===== config.mk =====
export PLATFORM = asap7
export DESIGN_NAME = fir_output_stage
export DESIGN_NICKNAME = d
export VERILOG_FILES = /design/src/rtl/fir_output_stage.sv
export SDC_FILE = /design/constraint.sdc
export NUM_CORES = 1
export LEC_CHECK = 0
export BUFFER_PORTS_ARGS = -buffer_cell BUFx2_ASAP7_75t_R
export CAP_MARGIN = 10
export CORE_UTILIZATION = 25
export CORNER = TC
export CTS_CLUSTER_SIZE = 14
export DETAILED_ROUTE_END_ITERATION = 6
export HOLD_SLACK_MARGIN = 2.0
export PLACE_DENSITY = 0.45
export SLEW_MARGIN = 10
export SYNTH_ARGS = -nofsm -noshare
export SYNTH_HDL_FRONTEND = slang
export SYNTH_SLANG_ARGS = --single-unit

===== constraint.sdc =====
# times in ps, capacitances in fF
create_clock -name clk -period 420 [get_ports clk]
set_input_delay 84 -clock clk [delete_from_list [all_inputs] [get_ports clk]]
set_output_delay 84 -clock clk [all_outputs]
set_load 2 [all_outputs]

===== src/rtl/fir_output_stage.sv =====
// FIR output stage: rounds and saturates the accumulated sum, then buffers
// the conditioned samples in a small FIFO feeding a valid/ready consumer.
// Sticky flags record saturation events and samples lost to a full buffer.
module fir_output_stage #(
  parameter int N     = 32,
  parameter int M     = 16,
  parameter int SHIFT = 15,
  parameter int DEPTH = 4
) (
  input  logic         clk,
  input  logic         rst,
  input  logic [N-1:0] y_in,
  input  logic         y_valid,
  output logic         in_ready,
  output logic [M-1:0] out_data,
  output logic         out_valid,
  input  logic         out_ready,
  output logic         sat_flag,
  output logic         drop_flag,
  input  logic         clr_flags
);

  localparam int AW = (DEPTH > 1) ? $clog2(DEPTH) : 1;
  localparam int RS = (SHIFT > 0) ? SHIFT - 1 : 0;
  localparam logic signed [N:0] ROUND = (SHIFT > 0) ? ((N+1)'(1) << RS) : '0;

  logic signed [N:0] sum_ext;
  logic signed [N:0] shifted;
  logic              fits;
  logic [M-1:0]      cond_data;
  logic              cond_sat;

  logic [M-1:0]      p_data;
  logic              p_valid;
  logic              p_sat;

  logic [M-1:0]      mem [DEPTH];
  logic [AW-1:0]     wr_ptr;
  logic [AW-1:0]     rd_ptr;
  logic [AW:0]       count;

  logic              accept;
  logic              drop;
  logic              push;
  logic              pop;

  // Round half up, shift down, and clamp to the signed output range
  always_comb begin
    sum_ext   = $signed({y_in[N-1], y_in}) + ROUND;
    shifted   = sum_ext >>> SHIFT;
    fits      = (&shifted[N:M-1]) || !(|shifted[N:M-1]);
    cond_sat  = !fits;
    cond_data = shifted[M-1:0];
    if (!fits) begin
      cond_data = shifted[N] ? {1'b1, {(M-1){1'b0}}} : {1'b0, {(M-1){1'b1}}};
    end
  end

  // Handshake decode; ready counts the sample already in flight so a write never meets a full FIFO
  always_comb begin
    in_ready  = (int'(count) + int'(p_valid)) < DEPTH;
    accept    = y_valid && in_ready;
    drop      = y_valid && !in_ready;
    out_valid = (count != '0);
    out_data  = out_valid ? mem[rd_ptr] : '0;
    push      = p_valid;
    pop       = out_valid && out_ready;
  end

  // Conditioning register holding one sample between capture and FIFO write
  always_ff @(posedge clk) begin
    if (rst) begin
      p_valid <= 1'b0;
      p_sat   <= 1'b0;
      p_data  <= '0;
    end else begin
      p_valid <= accept;
      if (accept) begin
        p_data <= cond_data;
        p_sat  <= cond_sat;
      end
    end
  end

  // FIFO storage write; contents need no reset because count gates the output
  always_ff @(posedge clk) begin
    if (!rst && push) begin
      mem[wr_ptr] <= p_data;
    end
  end

  // FIFO pointers and occupancy; pointers wrap naturally since DEPTH is a power of two
  always_ff @(posedge clk) begin
    if (rst) begin
      wr_ptr <= '0;
      rd_ptr <= '0;
      count  <= '0;
    end else begin
      if (push) wr_ptr <= wr_ptr + 1'b1;
      if (pop)  rd_ptr <= rd_ptr + 1'b1;
      case ({push, pop})
        2'b10:   count <= count + 1'b1;
        2'b01:   count <= count - 1'b1;
        default: count <= count;
      endcase
    end
  end

  // Sticky status flags; a new event on the clearing edge keeps the flag set
  always_ff @(posedge clk) begin
    if (rst) begin
      sat_flag  <= 1'b0;
      drop_flag <= 1'b0;
    end else begin
      sat_flag  <= (sat_flag && !clr_flags) || (p_valid && p_sat);
      drop_flag <= (drop_flag && !clr_flags) || drop;
    end
  end

endmodule


===== asap7_excerpts/config.mk =====
# From asap7/config.mk (excerpt)
# The design's config.mk overrides what is set with ?=.
export DONT_USE_CELLS          = *x1p*_ASAP7* *xp*_ASAP7*
export DONT_USE_CELLS          += SDF* ICG*
export IO_PLACER_H             ?= M4
export IO_PLACER_V             ?= M5
export PLACE_DENSITY ?= 0.60
export MIN_ROUTING_LAYER       ?= M2
export MIN_CLK_ROUTING_LAYER   ?= M4
export MAX_ROUTING_LAYER       ?= M7

===== asap7_excerpts/tech.lef =====
# From asap7/lef/asap7_tech_1x_201209.lef (excerpt)
LAYER M2
  TYPE ROUTING ;
  DIRECTION HORIZONTAL ;
  WIDTH 0.018 ;
  PITCH 0.045 0.036 ;
END M2
LAYER M3
  TYPE ROUTING ;
  DIRECTION VERTICAL ;
  PITCH 0.036 ;
  WIDTH 0.018 ;
END M3
LAYER M4
  TYPE ROUTING ;
  DIRECTION HORIZONTAL ;
  PITCH 0.048 ;
  WIDTH 0.024 ;
END M4
LAYER M5
  TYPE ROUTING ;
  DIRECTION VERTICAL ;
  PITCH 0.048 ;
  WIDTH 0.024 ;
END M5
LAYER M6
  TYPE ROUTING ;
  DIRECTION HORIZONTAL ;
  PITCH 0.064 ;
  WIDTH 0.032 ;
END M6
LAYER M7
  TYPE ROUTING ;
  DIRECTION VERTICAL ;
  PITCH 0.064 ;
  WIDTH 0.032 ;
  TYPE ROUTING ;
  DIRECTION VERTICAL ;
END M7
# From asap7/lef/asap7sc7p5t_28_R_1x_220121a.lef (excerpt)
SITE asap7sc7p5t
  CLASS CORE ;
  SIZE 0.054 BY 0.270 ;
END asap7sc7p5t

===== asap7_excerpts/setRC.tcl =====
# From asap7/setRC.tcl (excerpt)
# kohm/um and fF/um, for estimates until the routed wires are extracted.
set_layer_rc -layer M2 -resistance 4.62311E-02 -capacitance 1.84542E-01
set_layer_rc -layer M3 -resistance 3.63251E-02 -capacitance 1.53955E-01
set_layer_rc -layer M4 -resistance 2.03083E-02 -capacitance 1.89434E-01
set_layer_rc -layer M5 -resistance 1.93005E-02 -capacitance 1.71593E-01
set_layer_rc -layer M6 -resistance 1.18619E-02 -capacitance 1.76146E-01
set_layer_rc -layer M7 -resistance 1.25311E-02 -capacitance 1.47030E-01
set_wire_rc -signal -resistance 3.23151E-02 -capacitance 1.73323E-01
set_wire_rc -clock -resistance 5.13971E-02 -capacitance 1.44549E-01

===== asap7_excerpts/cells.lib =====
/* Parts of the Liberty data used for synthesis and timing (excerpt, values as in the source). It
   holds, for a selection of cell families, the type with the most instances after synthesis (run
   1). Some cells of the worst setup path after layout (run 1) are included. Delay tables are given
   for some arcs of that path, cut to the rows and columns near its slews and loads. Units and
   nominal conditions, the same in each file, are given once. Everything else is left out. */
/* asap7/lib/NLDM/asap7sc7p5t_INVBUF_RVT_TT_nldm_220122.lib.gz */
library (asap7sc7p5t_INVBUF_RVT_TT_nldm_211120) {
  delay_model : table_lookup;
  capacitive_load_unit (1,ff);
  leakage_power_unit : "1pW";
  time_unit : "1ps";
  voltage_unit : "1V";
  nom_temperature : 25;
  nom_voltage : 0.7;
  operating_conditions (PVT_0P7V_25C) {
    process : 1;
    temperature : 25;
    voltage : 0.7;
  }
  lu_table_template (delay_template_7x7_x1) {
    variable_1 : input_net_transition;
    variable_2 : total_output_net_capacitance;
  }
  cell (BUFx2_ASAP7_75t_R) {
    area : 0.0729;
    pin (Y) {
      direction : output;
      function : "A";
      timing () {
        related_pin : "A";
        timing_sense : positive_unate;
        timing_type : combinational;
        cell_fall (delay_template_7x7_x1) {
          index_1 ("10, 20, 40");
          index_2 ("1.44, 2.88");
          values ( \
            "20.1543, 23.2247", \
            "23.8343, 26.8191", \
            "30.2713, 33.4216" \
          );
        }
      }
    }
    pin (A) {
      direction : input;
      capacitance : 0.534279;
      rise_capacitance : 0.534279;
      fall_capacitance : 0.53423;
    }
  }
  cell (BUFx6f_ASAP7_75t_R) {
    area : 0.1458;
    pin (Y) {
      direction : output;
      function : "A";
      timing () {
        related_pin : "A";
        timing_sense : positive_unate;
        timing_type : combinational;
        cell_rise (delay_template_7x7_x1) {
          index_1 ("20, 40");
          index_2 ("23.04, 46.08, 92.16");
          values ( \
            "34.3126, 49.7557, 80.5637", \
            "39.4574, 54.9336, 85.8037" \
          );
        }
      }
    }
    pin (A) {
      direction : input;
      capacitance : 1.20287;
      rise_capacitance : 1.20169;
      fall_capacitance : 1.20287;
    }
  }
}
/* asap7/lib/NLDM/asap7sc7p5t_OA_RVT_TT_nldm_211120.lib.gz */
library (asap7sc7p5t_OA_RVT_TT_nldm_211120) {
  lu_table_template (delay_template_7x7_x1) {
    variable_1 : input_net_transition;
    variable_2 : total_output_net_capacitance;
  }
  cell (OA21x2_ASAP7_75t_R) {
    area : 0.10206;
    pin (Y) {
      direction : output;
      function : "(A1 * B) + (A2 * B)";
      timing () {
        related_pin : "A2";
        timing_sense : positive_unate;
        timing_type : combinational;
        cell_fall (delay_template_7x7_x1) {
          index_1 ("10, 20, 40");
          index_2 ("1.44, 2.88");
          values ( \
            "25.1128, 28.5773", \
            "28.2634, 31.7266", \
            "34.282, 37.7652" \
          );
        }
      }
    }
    pin (A1) {
      direction : input;
      capacitance : 0.554684;
      rise_capacitance : 0.547145;
      fall_capacitance : 0.554684;
    }
    pin (A2) {
      direction : input;
      capacitance : 0.584891;
      rise_capacitance : 0.583924;
      fall_capacitance : 0.584891;
    }
    pin (B) {
      direction : input;
      capacitance : 0.572654;
      rise_capacitance : 0.572654;
      fall_capacitance : 0.565111;
    }
  }
}
/* asap7/lib/NLDM/asap7sc7p5t_SEQ_RVT_TT_nldm_220123.lib */
library (asap7sc7p5t_SEQ_RVT_TT_nldm_220123) {
  lu_table_template (delay_template_7x7) {
    variable_1 : input_net_transition;
    variable_2 : total_output_net_capacitance;
  }
  cell (DFFHQNx1_ASAP7_75t_R) {
    area : 0.2916;
    leakage_power () {
      value : 229.737;
    }
    pin (QN) {
      direction : output;
      function : "IQN";
    }
    pin (CLK) {
      direction : input;
      capacitance : 0.474736;
      rise_capacitance : 0.474467;
      fall_capacitance : 0.474736;
    }
    pin (D) {
      direction : input;
      capacitance : 0.558822;
      rise_capacitance : 0.558822;
      fall_capacitance : 0.555706;
    }
    ff (IQN,IQNN) {
      clocked_on : "CLK";
      next_state : "!D";
    }
  }
  cell (DFFHQNx2_ASAP7_75t_R) {
    area : 0.30618;
    pin (QN) {
      direction : output;
      function : "IQN";
      timing () {
        related_pin : "CLK";
        timing_sense : non_unate;
        timing_type : rising_edge;
        cell_rise (delay_template_7x7) {
          index_1 ("20, 40, 80");
          index_2 ("1.44, 2.88");
          values ( \
            "59.1158, 64.8046", \
            "64.5483, 70.2242", \
            "72.0655, 77.7574" \
          );
        }
      }
    }
    pin (CLK) {
      direction : input;
      capacitance : 0.474859;
      rise_capacitance : 0.474859;
      fall_capacitance : 0.474516;
    }
    pin (D) {
      direction : input;
      capacitance : 0.559029;
      rise_capacitance : 0.559029;
      fall_capacitance : 0.555874;
    }
    ff (IQN,IQNN) {
      clocked_on : "CLK";
      next_state : "!D";
    }
  }
}
/* asap7/lib/NLDM/asap7sc7p5t_SIMPLE_RVT_TT_nldm_211120.lib.gz */
library (asap7sc7p5t_SIMPLE_RVT_TT_nldm_211120) {
  lu_table_template (delay_template_7x7_x1) {
    variable_1 : input_net_transition;
    variable_2 : total_output_net_capacitance;
  }
  cell (AND2x2_ASAP7_75t_R) {
    area : 0.08748;
    leakage_power () {
      value : 149.786;
    }
    pin (Y) {
      direction : output;
      function : "(A * B)";
    }
    pin (A) {
      direction : input;
      capacitance : 0.483326;
      rise_capacitance : 0.483326;
      fall_capacitance : 0.470103;
    }
    pin (B) {
      direction : input;
      capacitance : 0.526322;
      rise_capacitance : 0.526025;
      fall_capacitance : 0.526322;
    }
  }
  cell (NAND2x1_ASAP7_75t_R) {
    area : 0.08748;
    leakage_power () {
      value : 91.2355;
    }
    pin (Y) {
      direction : output;
      function : "(!A) + (!B)";
      timing () {
        related_pin : "B";
        timing_sense : negative_unate;
        timing_type : combinational;
        cell_fall (delay_template_7x7_x1) {
          index_1 ("80, 160, 320");
          index_2 ("0.72, 1.44");
          values ( \
            "15.9811, 21.3879", \
            "19.2702, 26.6206", \
            "21.6028, 31.7518" \
          );
        }
      }
    }
    pin (A) {
      direction : input;
      capacitance : 0.990183;
      rise_capacitance : 0.990183;
      fall_capacitance : 0.953971;
    }
    pin (B) {
      direction : input;
      capacitance : 0.990331;
      rise_capacitance : 0.988843;
      fall_capacitance : 0.990331;
    }
  }
}

## The excerpt's cells in the synthesized netlist (run 1)

Instances and area:

| cell | count | area of all instances (um^2) |
|---|---|---|
| DFFHQNx1 | 93 | 27.119 |
| NAND2x1 | 72 | 6.299 |
| AND2x2 | 51 | 4.461 |
| OA21x2 | 50 | 5.103 |
| BUFx2 | 25 | 1.822 |
| BUFx6f | 3 | 0.437 |
| other types (27) | 208 | 21.987 |
| total | 502 | 67.228 |

## Cell delays on the worst setup path of the routed design (run 1)

Loads are pin plus wire capacitance. Wire resistance can move a delay away from a plain table lookup.

| launch | value |
|---|---|
| path type | register -> output |
| clock arrival at the launching flip-flop | 64.7 ps |

Arc by arc:

| cell | arc | edges | wire delay to the input (ps) | input slew (ps) | output load (fF) | cell delay (ps) | arrival at the output (ps) |
|---|---|---|---|---|---|---|---|
| DFFHQNx2 | CLK->QN | rise->rise | 0.0 | 25.8 | 1.30 | 60.1 | 124.8 |
| BUFx6f | A->Y | rise->rise | 0.1 | 20.3 | 56.60 | 47.9 | 172.8 |
| NAND2x1 | B->Y | rise->fall | 17.5 | 110.6 | 0.44 | 14.9 | 205.2 |
| OA211x2 | B->Y | fall->fall | 0.0 | 21.5 | 0.86 | 39.1 | 244.3 |
| OA21x2 | A2->Y | fall->fall | 0.1 | 14.4 | 1.19 | 25.9 | 270.3 |
| BUFx2 | A->Y | fall->fall | 0.2 | 10.4 | 2.27 | 21.9 | 292.4 |

| end of the path | value |
|---|---|
| arrival time | 292.6 ps |
| required time | 336.0 ps |
| path slack | 43.4 ps |

==> impl_metrics.yaml, run 1 <==
outcome:
  status: "completed"
placement:
  placed_area_um2: 72.0
  dp_hpwl_um: 879
  port_buffers: 42
  place.gp.congestion: 0.518
grt:
  grt_pass1_wl_mm: 2.05
  first_global_vias: 3961
  grt_max_degree: 65
  overflow: 0
  grt_usage_pct: 4.78
detailed_routing:
  route.detailed.drc: 0
  drtIter0Drc: 73
  vias_per_cell: 6.31
  detail_route.first_pass.iterations: 4
  post_drt_wl_per_cell_um: 1.96
  ant_nets: 0
  wl_mm: 1.29
  vias: 4137
setup_path:
  slowest_delay_ps: 60
  criticalPathCategory: "reg2out"
  reg2reg_slack_ps: 106
  crit_end: "out_data[7]"
  worst-path-stages: 5
  critPathCaptureType: "output pin"
  cp-start-kind: "register"
  crit_chain: "BUFx6f -> NAND2x1 -> OA211x2 -> OA21x2 -> BUFx2"
  cp_data_arrival_time_ps: 293
  cp_top_family: "buffers and inverters"
  ff2ff_path_depth: 4
  r2r_end: "p_data[6]"
  critPathMaxFanout: 64
  slowest_stage: "DFFHQNx2"
  reg2reg_from: "p_valid"
  cp_data_required_time_ps: 336
  path_buf_inv: 2
sta:
  rsz0062_at_grt: "no"
  setup_viol: 0
  timing.final.crit_period_ps: 377
  fin_tns_setup_ps: 0
  hold_viol: 0
  fin_crit_sh_pct: 89.7
  clock_skew_ps: 4.76
  fmax_mhz: 2660
  final_max_slew_viol_count: 0
  maxSlewHeadroom_pct: 39.0
  tightest_slew_ps: 195
cells_and_area:
  layout_commonest_cell: "DFFHQNx1"
  mostFrequentLayoutCells: "DFFHQNx1, NAND2x1, AND2x2, OA21x2, AOI21x1"
  fin_area_um2: 74.0
  antenna_cells: 0
  fin_nets: 568
  syn_to_final_growth_pct: 10.0
  drive_above_1_share_pct: 44.4
logic_synthesis:
  yosysTopAreaCellShare_pct: 40.3
  ys_ff_latch: 93
  ys_seq_area_share_pct: 40.3
  synth_nets: 539
  netlist_area_um2: 67.2
  yosysTopAreaCell: "DFFHQNx1"
  synth.area.top_cells: "DFFHQNx1, NAND2x1, AOI21x1"
  syn_avg_cell_area_um2: 0.134
  yosysUniqueCellTypes: 33
  synthesis.instances: 502
  yosysWarnings: 1
floorplanning:
  die_x_um: 18.4
  row_count: 60
  die_y_um: 18.4
  core_area_um2: 265
  pin_count: 57
  start_util_pct: 25.4
  dieArea_um2: 338
clock_tree:
  cts_resized: 0
  numClockSinks: 93
  cts_root_buf: "BUFx4"
  htreeDepth: 3
  cts_hold_buf: 0
  cts_tree: "done"
  path_clk_slew_ps: 27
  cts_buffers: 9
  cts_setup_buffers: 0
  clockBufferDepth: 2
  clk_latency_ps: 66
pwr:
  ir_worst_vdd_v: 0.00190
  leakage_uw: 0.0659
  power_density_mw_per_mm2: 11100
job:
  drv_cap: 0
worst_hold_path:
  hold_path.class: "in2reg"
  min_path_cells: 2
synthesized netlist by cell type:
| master | number |
|---|---|
| OA21x2 | 50 |
| OA31x2 | 1 |
| AND2x4 | 1 |
| OAI22x1 | 2 |
| INVx1 | 42 |
| AND4x1 | 6 |
| XNOR2x2 | 5 |
| AND5x1 | 2 |
| BUFx2 | 25 |
| DFFHQNx1 | 93 |
| NAND3x1 | 1 |
| AND3x1 | 16 |
| OR3x1 | 5 |
| NOR2x1 | 1 |
| AO21x2 | 2 |
| AO32x1 | 1 |
| AND3x4 | 1 |
| AND5x2 | 1 |
| BUFx3 | 2 |
| AND2x2 | 51 |
| NAND2x1 | 72 |
| OR2x2 | 1 |
| BUFx4f | 1 |
| OAI21x1 | 2 |
| AO22x2 | 11 |
| AO21x1 | 2 |
| OA211x2 | 33 |
| AOI21x1 | 49 |
| NAND2x2 | 1 |
| AO22x1 | 3 |
| XOR2x2 | 14 |
| BUFx6f | 3 |
| OR4x1 | 2 |
final cells by class:
class                      count  area (um^2)
clock buffer                  15         1.92
sequential                    93         27.1
multi-input combinational    336         35.7
clock inverter                 1       0.0729
tap                          120         3.50
timing repair buffer          49         3.79
inverter                      42         1.84
fill                        1196          191
power by group:
part | leakage [uW] | internal (uW) | switching [uW] | total (uW)
clock | 0.00258 | 86.0 | 87.5 | 173
sequential | 0.0210 | 346 | 45.7 | 392
combinational | 0.0423 | 143 | 110 | 254
worst min path at each step:
stage               start    endpoint  slack, ps
2_1_floorplan  mem[0][10]  mem[0][10]         53
3_3_place_gp   mem[0][13]  mem[0][13]         54
3_5_place_dp    mem[0][7]   mem[0][7]         55
4_1_cts           y_valid     p_valid         36
5_1_grt           y_valid     p_valid         34
6_report          y_valid     p_valid         39
layer usage:
layer / share of wire [%] / wire [um] / GRT usage, %
M4: 4.3 / 55 / 1.16
M7: 0 / 0 / 0
M2: 46 / 586 / 11.2
M6: 0 / 0 / 0
M5: 2.7 / 35 / 1.69
M3: 47 / 608 / 9.32
per-stage QoR:
| step | util, % | hold WS, ps | total power (uW) | setup slack [ps] | std cells |
|---|---|---|---|---|---|
| final | 27.9 | 39.2 | 819 | 43.4 | 656 |
| after floorplan | - | 53.5 | 605 | 139 | 502 |
| after global placement | 27.2 | 54.4 | 661 | 106 | 640 |
| after detailed placement | 27.2 | 54.9 | 664 | 105 | 640 |
| after global routing | 27.9 | 33.5 | 852 | 29.6 | 656 |
| after CTS | 27.9 | 36.3 | 830 | 39.9 | 656 |
cell families after synthesis:
logic type	count (synthesis)	share of synthesized area, %
AOI/OAI and AO/OA	156	26.6
xor gates and xnor gates	19	4.53
buffers and inverters	73	6.53
DFF	93	40.3
and+or+nand+nor	161	22.0
sequential cells by signal, summed over array words and instances (netlist names), named ones only:
signal,cells
sat_flag,1
p_data,16
wr_ptr,2
count,3
mem,64
rd_ptr,2
drop_flag,1
p_sat,1
p_valid,1
No activity file was read; power rests on OpenSTA's default activity.
==> inputs of run 2 (changes only) <==
--- a/config.mk
+++ b/config.mk
@@ -5,6 +5,7 @@
 export SDC_FILE = /design/constraint.sdc
 export NUM_CORES = 1
 export LEC_CHECK = 0
+export ABC_AREA = 1
 export BUFFER_PORTS_ARGS = -buffer_cell BUFx2_ASAP7_75t_R
 export CAP_MARGIN = 10
 export CORE_UTILIZATION = 25
==> impl_metrics.yaml, run 2 <==
outcome:
  status: "completed"
sta:
  fin_tns_setup_ps: 0
  clock_skew_ps: 3.78
  rsz0062_at_grt: "no"
  maxSlewHeadroom_pct: 51.1
  fmax_mhz: 2530
  fin_crit_sh_pct: 93.9
  timing.final.crit_period_ps: 394
  setup_viol: 0
  final_max_slew_viol_count: 0
  hold_viol: 0
  tightest_slew_ps: 157
  fin_ws_ps: 25.5
logic_synthesis:
  syn_avg_cell_area_um2: 0.127
  synthesis.instances: 517
  synth_compound_area_share_pct: 30.4
  synth.most_common_cell: "AO21x1"
  synth_nets: 554
  synth_commonest_cells: "AO21x1, DFFHQNx1, NOR2x1, INVx1, AOI21x1"
  synth.area.top_cells: "DFFHQNx1, AO21x1, NOR2x1"
  ys_ff_latch: 93
  yosysTopAreaCellShare_pct: 41.2
  yosysUniqueCellTypes: 27
  synthSimpleGateAreaFrac_pct: 18.2
  yosysWarnings: 1
  synth_comb_area_leader: "compound AO/OA/AOI/OAI gates"
  yosysTopAreaCell: "DFFHQNx1"
  synthAdderAreaFrac_pct: 0
  netlist_area_um2: 65.8
  synth-xor-area-share_pct: 3.68
  ys_seq_area_share_pct: 41.2
  synth_flop_cell: "DFFHQNx1"
  async_flop_share_pct: 0
cells_and_area:
  final_util_pct: 28.3
  top_regs: "mem (64), p_data (16), count (3)"
  nFillCells: 1172
  drive_above_1_share_pct: 19.0
  largest_register_ffs: 64
  top_register: "mem"
  syn_to_final_growth_pct: 10.9
  fin_nets: 585
  regArea_um2: 27.1
  antenna_cells: 0
  multiInputGateArea_um2: 34.4
  layout_commonest_cell: "AO21x1"
  mostFrequentLayoutCells: "AO21x1, DFFHQNx1, NOR2x1, BUFx2, INVx1"
placement:
  place.gp.congestion: 0.512
  pre_cts_slack_ps: 43.5
  dp_hpwl_um: 850
  port_buffers: 42
clock_tree:
  cts_hold_buf: 0
  cts_buffers: 9
  cts_setup_buffers: 0
  cts_root_buf: "BUFx4"
  clockBufferDepth: 2
  numClockSinks: 93
  path_clk_slew_ps: 26
  cts_tree: "done"
  htreeDepth: 3
  clk_latency_ps: 65
  cts_resized: 0
detailed_routing:
  vias: 4106
  route.detailed.drc: 0
  ant_nets: 0
  wl_mm: 1.24
  detail_route.first_pass.iterations: 3
  post_drt_wl_per_cell_um: 1.84
  vias_per_cell: 6.12
  drtIter0Drc: 97
floorplanning:
  start_util_pct: 25.6
  die_x_um: 18.2
  core_area_um2: 257
  pin_count: 57
  die_y_um: 18.2
  dieArea_um2: 332
  row_count: 59
setup_path:
  reg2reg_from: "p_valid"
  cp-start-kind: "register"
  slowest_stage: "DFFHQNx1"
  critPathCaptureType: "output pin"
  critPathMaxFanout: 24
  crit_chain: "INVx1 -> BUFx3 -> AO21x1 -> AO21x1 -> AOI21x1 -> BUFx2"
  slowest_delay_ps: 59
  cp_data_arrival_time_ps: 310
  cp_data_required_time_ps: 336
  criticalPathCategory: "reg2out"
  cp_common_cell: "AO21x1"
pwr:
  power_density_mw_per_mm2: 13900
  leakage_uw: 0.0583
  ir_worst_vdd_v: 0.00287
  power.total_uw: 1010
grt:
  grt_usage_pct: 4.69
  grt_pass1_wl_mm: 1.97
  first_global_vias: 3995
  overflow: 0
  grt_max_degree: 34
worst_hold_path:
  hp-start: "y_valid"
  hold_path.class: "in2reg"
job:
  drv_cap: 0
[run 2: worst paths after layout]
path	to	slack [ps]	cells past startpoint
setup / recovery	out_data[14]	26	6
hold / removal	p_valid	35	2
setup reg to reg	p_data[7]	103	7
hold reg to reg	count[2]	59	1
[run 2: cell families (layout without fill, tap and decap cells)]
family                 Yosys count  after routing
AO/OA/AOI/OAI                  209            209
XOR/XNOR                        15             15
buffers and inverters           72            108
flip-flops                      93             93
AND/OR/NAND/NOR                128            128
[run 2: final cells by class]
cell class | count | area share, %
Inverter | 41 | 2.50
Timing Repair Buffer | 51 | 5.28
Multi-Input combinational cell | 352 | 47.2
Tap cell | 118 | 4.72
Sequential cell | 93 | 37.2
Clock buffer | 16 | 3.12
[run 2: through the flow]
stage | cells | hold slack [ps] | instance area, um^2
4_1_cts | 671 | 32.0 | 72.9
3_3_place_gp | 655 | 59.5 | 70.6
5_1_grt | 671 | 30.2 | 72.9
6_report | 671 | 35.0 | 72.9
2_1_floorplan | 517 | 57.7 | 65.8
3_5_place_dp | 655 | 60.3 | 70.6
[run 2: power breakdown]
part | switching, uW | total (uW) | internal (uW) | leakage (uW)
combinational | 192 | 373 | 181 | 0.0345
clock | 86.4 | 189 | 103 | 0.00305
sequential | 53.6 | 450 | 397 | 0.0208
[run 2: critical path, delay by kind of cell, from the launching register on]
kind | cells | cell delay (ps)
buffers and inverters | 3 | 110
AOI/OAI and AO/OA | 3 | 72
DFF | 1 | 59
[run 2: per-layer routing]
layer  GRT usage, %  wire, um  vias up
M5             1.55        32        0
M2             10.8       540     2201
M1                -         -     1773
M7                0         0        -
M4             1.22        63       29
M3             9.33       599      103
M6                0         0        0
==> inputs of run 3 (changes only) <==
--- a/config.mk
+++ b/config.mk
@@ -13,7 +13,7 @@
 export CTS_CLUSTER_SIZE = 14
 export DETAILED_ROUTE_END_ITERATION = 6
 export HOLD_SLACK_MARGIN = 2.0
-export PLACE_DENSITY = 0.45
+export PLACE_DENSITY_LB_ADDON = 0.08
 export SLEW_MARGIN = 10
 export SYNTH_ARGS = -nofsm -noshare
 export SYNTH_HDL_FRONTEND = slang
==> constraint.sdc (replaced) <==
# times in ps, capacitances in fF
create_clock -name clk -period 420 [get_ports clk]
set_input_delay 21 -clock clk [delete_from_list [all_inputs] [get_ports clk]]
set_output_delay 21 -clock clk [all_outputs]
set_load 2 [all_outputs]
==> impl_metrics.yaml, run 3 (synthesized netlist as in run 2, its figures left out) <==
grt:
  overflow: 0
  first_global_vias: 4199
  grt_pass1_wl_mm: 2.13
  grt_max_degree: 33
  grt_usage_pct: 5.16
setup_path:
  critPathMaxFanout: 19
  cp_data_arrival_time_ps: 320
  criticalPathCategory: "reg2out"
  cp_data_required_time_ps: 399
  cp-start-kind: "register"
  critPathCaptureType: "output pin"
pwr:
  p_sw_share_pct: 33.5
  power.total_uw: 987
  p_comb_share_pct: 38.1
  power_density_mw_per_mm2: 13400
  clkPwrFrac_pct: 16.2
  internal_power_uw: 656
  power.net_switching_uw: 331
  leakage_uw: 0.0589
  ir_worst_vdd_v: 0.00320
  p_seq_share_pct: 45.6
clock_tree:
  cts_tree: "done"
  cts_resized: 0
  cts_setup_buffers: 0
  cts_hold_buf: 18
  clockBufferDepth: 2
  cts_root_buf: "BUFx4"
  htreeDepth: 3
  numClockSinks: 93
  cts_buffers: 9
  path_clk_slew_ps: 27
  clk_latency_ps: 65
outcome:
  status: "completed"
placement:
  place.gp.congestion: 0.521
  port_buffers: 42
  dp_hpwl_um: 927
sta:
  rsz0062_at_grt: "no"
  hold_viol: 0
  maxSlewHeadroom_pct: 48.2
  setup_viol: 0
  tightest_slew_ps: 166
  fin_tns_setup_ps: 0
  clock_skew_ps: 4.14
  fmax_mhz: 2940
  final_max_slew_viol_count: 0
  fin_crit_sh_pct: 81.1
  timing.final.crit_period_ps: 341
  holdWs_ps: 6.15
floorplanning:
  die_x_um: 18.2
  pin_count: 57
  core_area_um2: 257
  die_y_um: 18.2
  row_count: 59
  dieArea_um2: 332
  start_util_pct: 25.6
cells_and_area:
  layout_commonest_cell: "AO21x1"
  largest_register_ffs: 64
  mostFrequentLayoutCells: "AO21x1, DFFHQNx1, NOR2x1, BUFx2, INVx1"
  drive_above_1_share_pct: 21.4
  top_regs: "mem (64), p_data (16), count (3)"
  top_register: "mem"
  fin_nets: 603
  final_util_pct: 28.7
  syn_to_final_growth_pct: 12.2
  antenna_cells: 0
detailed_routing:
  wl_mm: 1.33
  detail_route.first_pass.iterations: 3
  vias: 4250
  route.detailed.drc: 0
  vias_per_cell: 6.18
  post_drt_wl_per_cell_um: 1.93
  ant_nets: 0
  drtIter0Drc: 86
worst_hold_path:
  hold_path.class: "in2reg"
job:
  drv_cap: 0
==> run 3: worst paths after layout <==
kind                 start          end  slack (ps)  depth (start not counted)
setup reg to reg   p_valid    p_data[7]         102                          7
hold / removal         rst     count[1]           6                          3
hold reg to reg   count[2]     count[2]          60                          1
setup / recovery  register  out_data[4]          79                          6
==> run 3: metal layers <==
layer  global-route usage [%]  wire (um)
M2                       12.4        609
M3                       9.96        622
M4                       1.51         69
M5                       1.34         27
M6                          0          0
M7                          0          0
==> run 3: critical path, cell delays in order (launching register included) <==
cell and delay [ps]:
DFFHQNx1 58, INVx1 44, BUFx3 54, AO21x1 31, AO21x1 24, AOI21x1 14
BUFx2 26
==> run 3: final cells by class <==
class / instances / area [um^2]
inverters: 41 / 1.82
clock buffers: 15 / 1.76
flip-flops and latches: 93 / 27.1
well taps: 118 / 3.44
fillers: 1218 / 183
repair buffers: 69 / 5.21
multi-input cells: 352 / 34.4
==> run 3: power groups by stage <==
stage / combinational, uW / sequential [uW] / clock (uW)
global placement: 377 / 463 / 0
CTS: 384 / 451 / 165
finish: 377 / 451 / 160
detailed placement: 380 / 463 / 0
global route: 403 / 457 / 172
floorplan: 311 / 456 / 0
==> run 3: per-stage QoR <==
stage               setup slack, ps  cell area (um^2)  std cells
floorplan                       152              65.8        517
global placement                104              70.6        654
detailed placement              103              70.6        654
CTS                            70.2              73.7        687
global route                   59.1              73.7        688
finish                         79.4              73.7        688
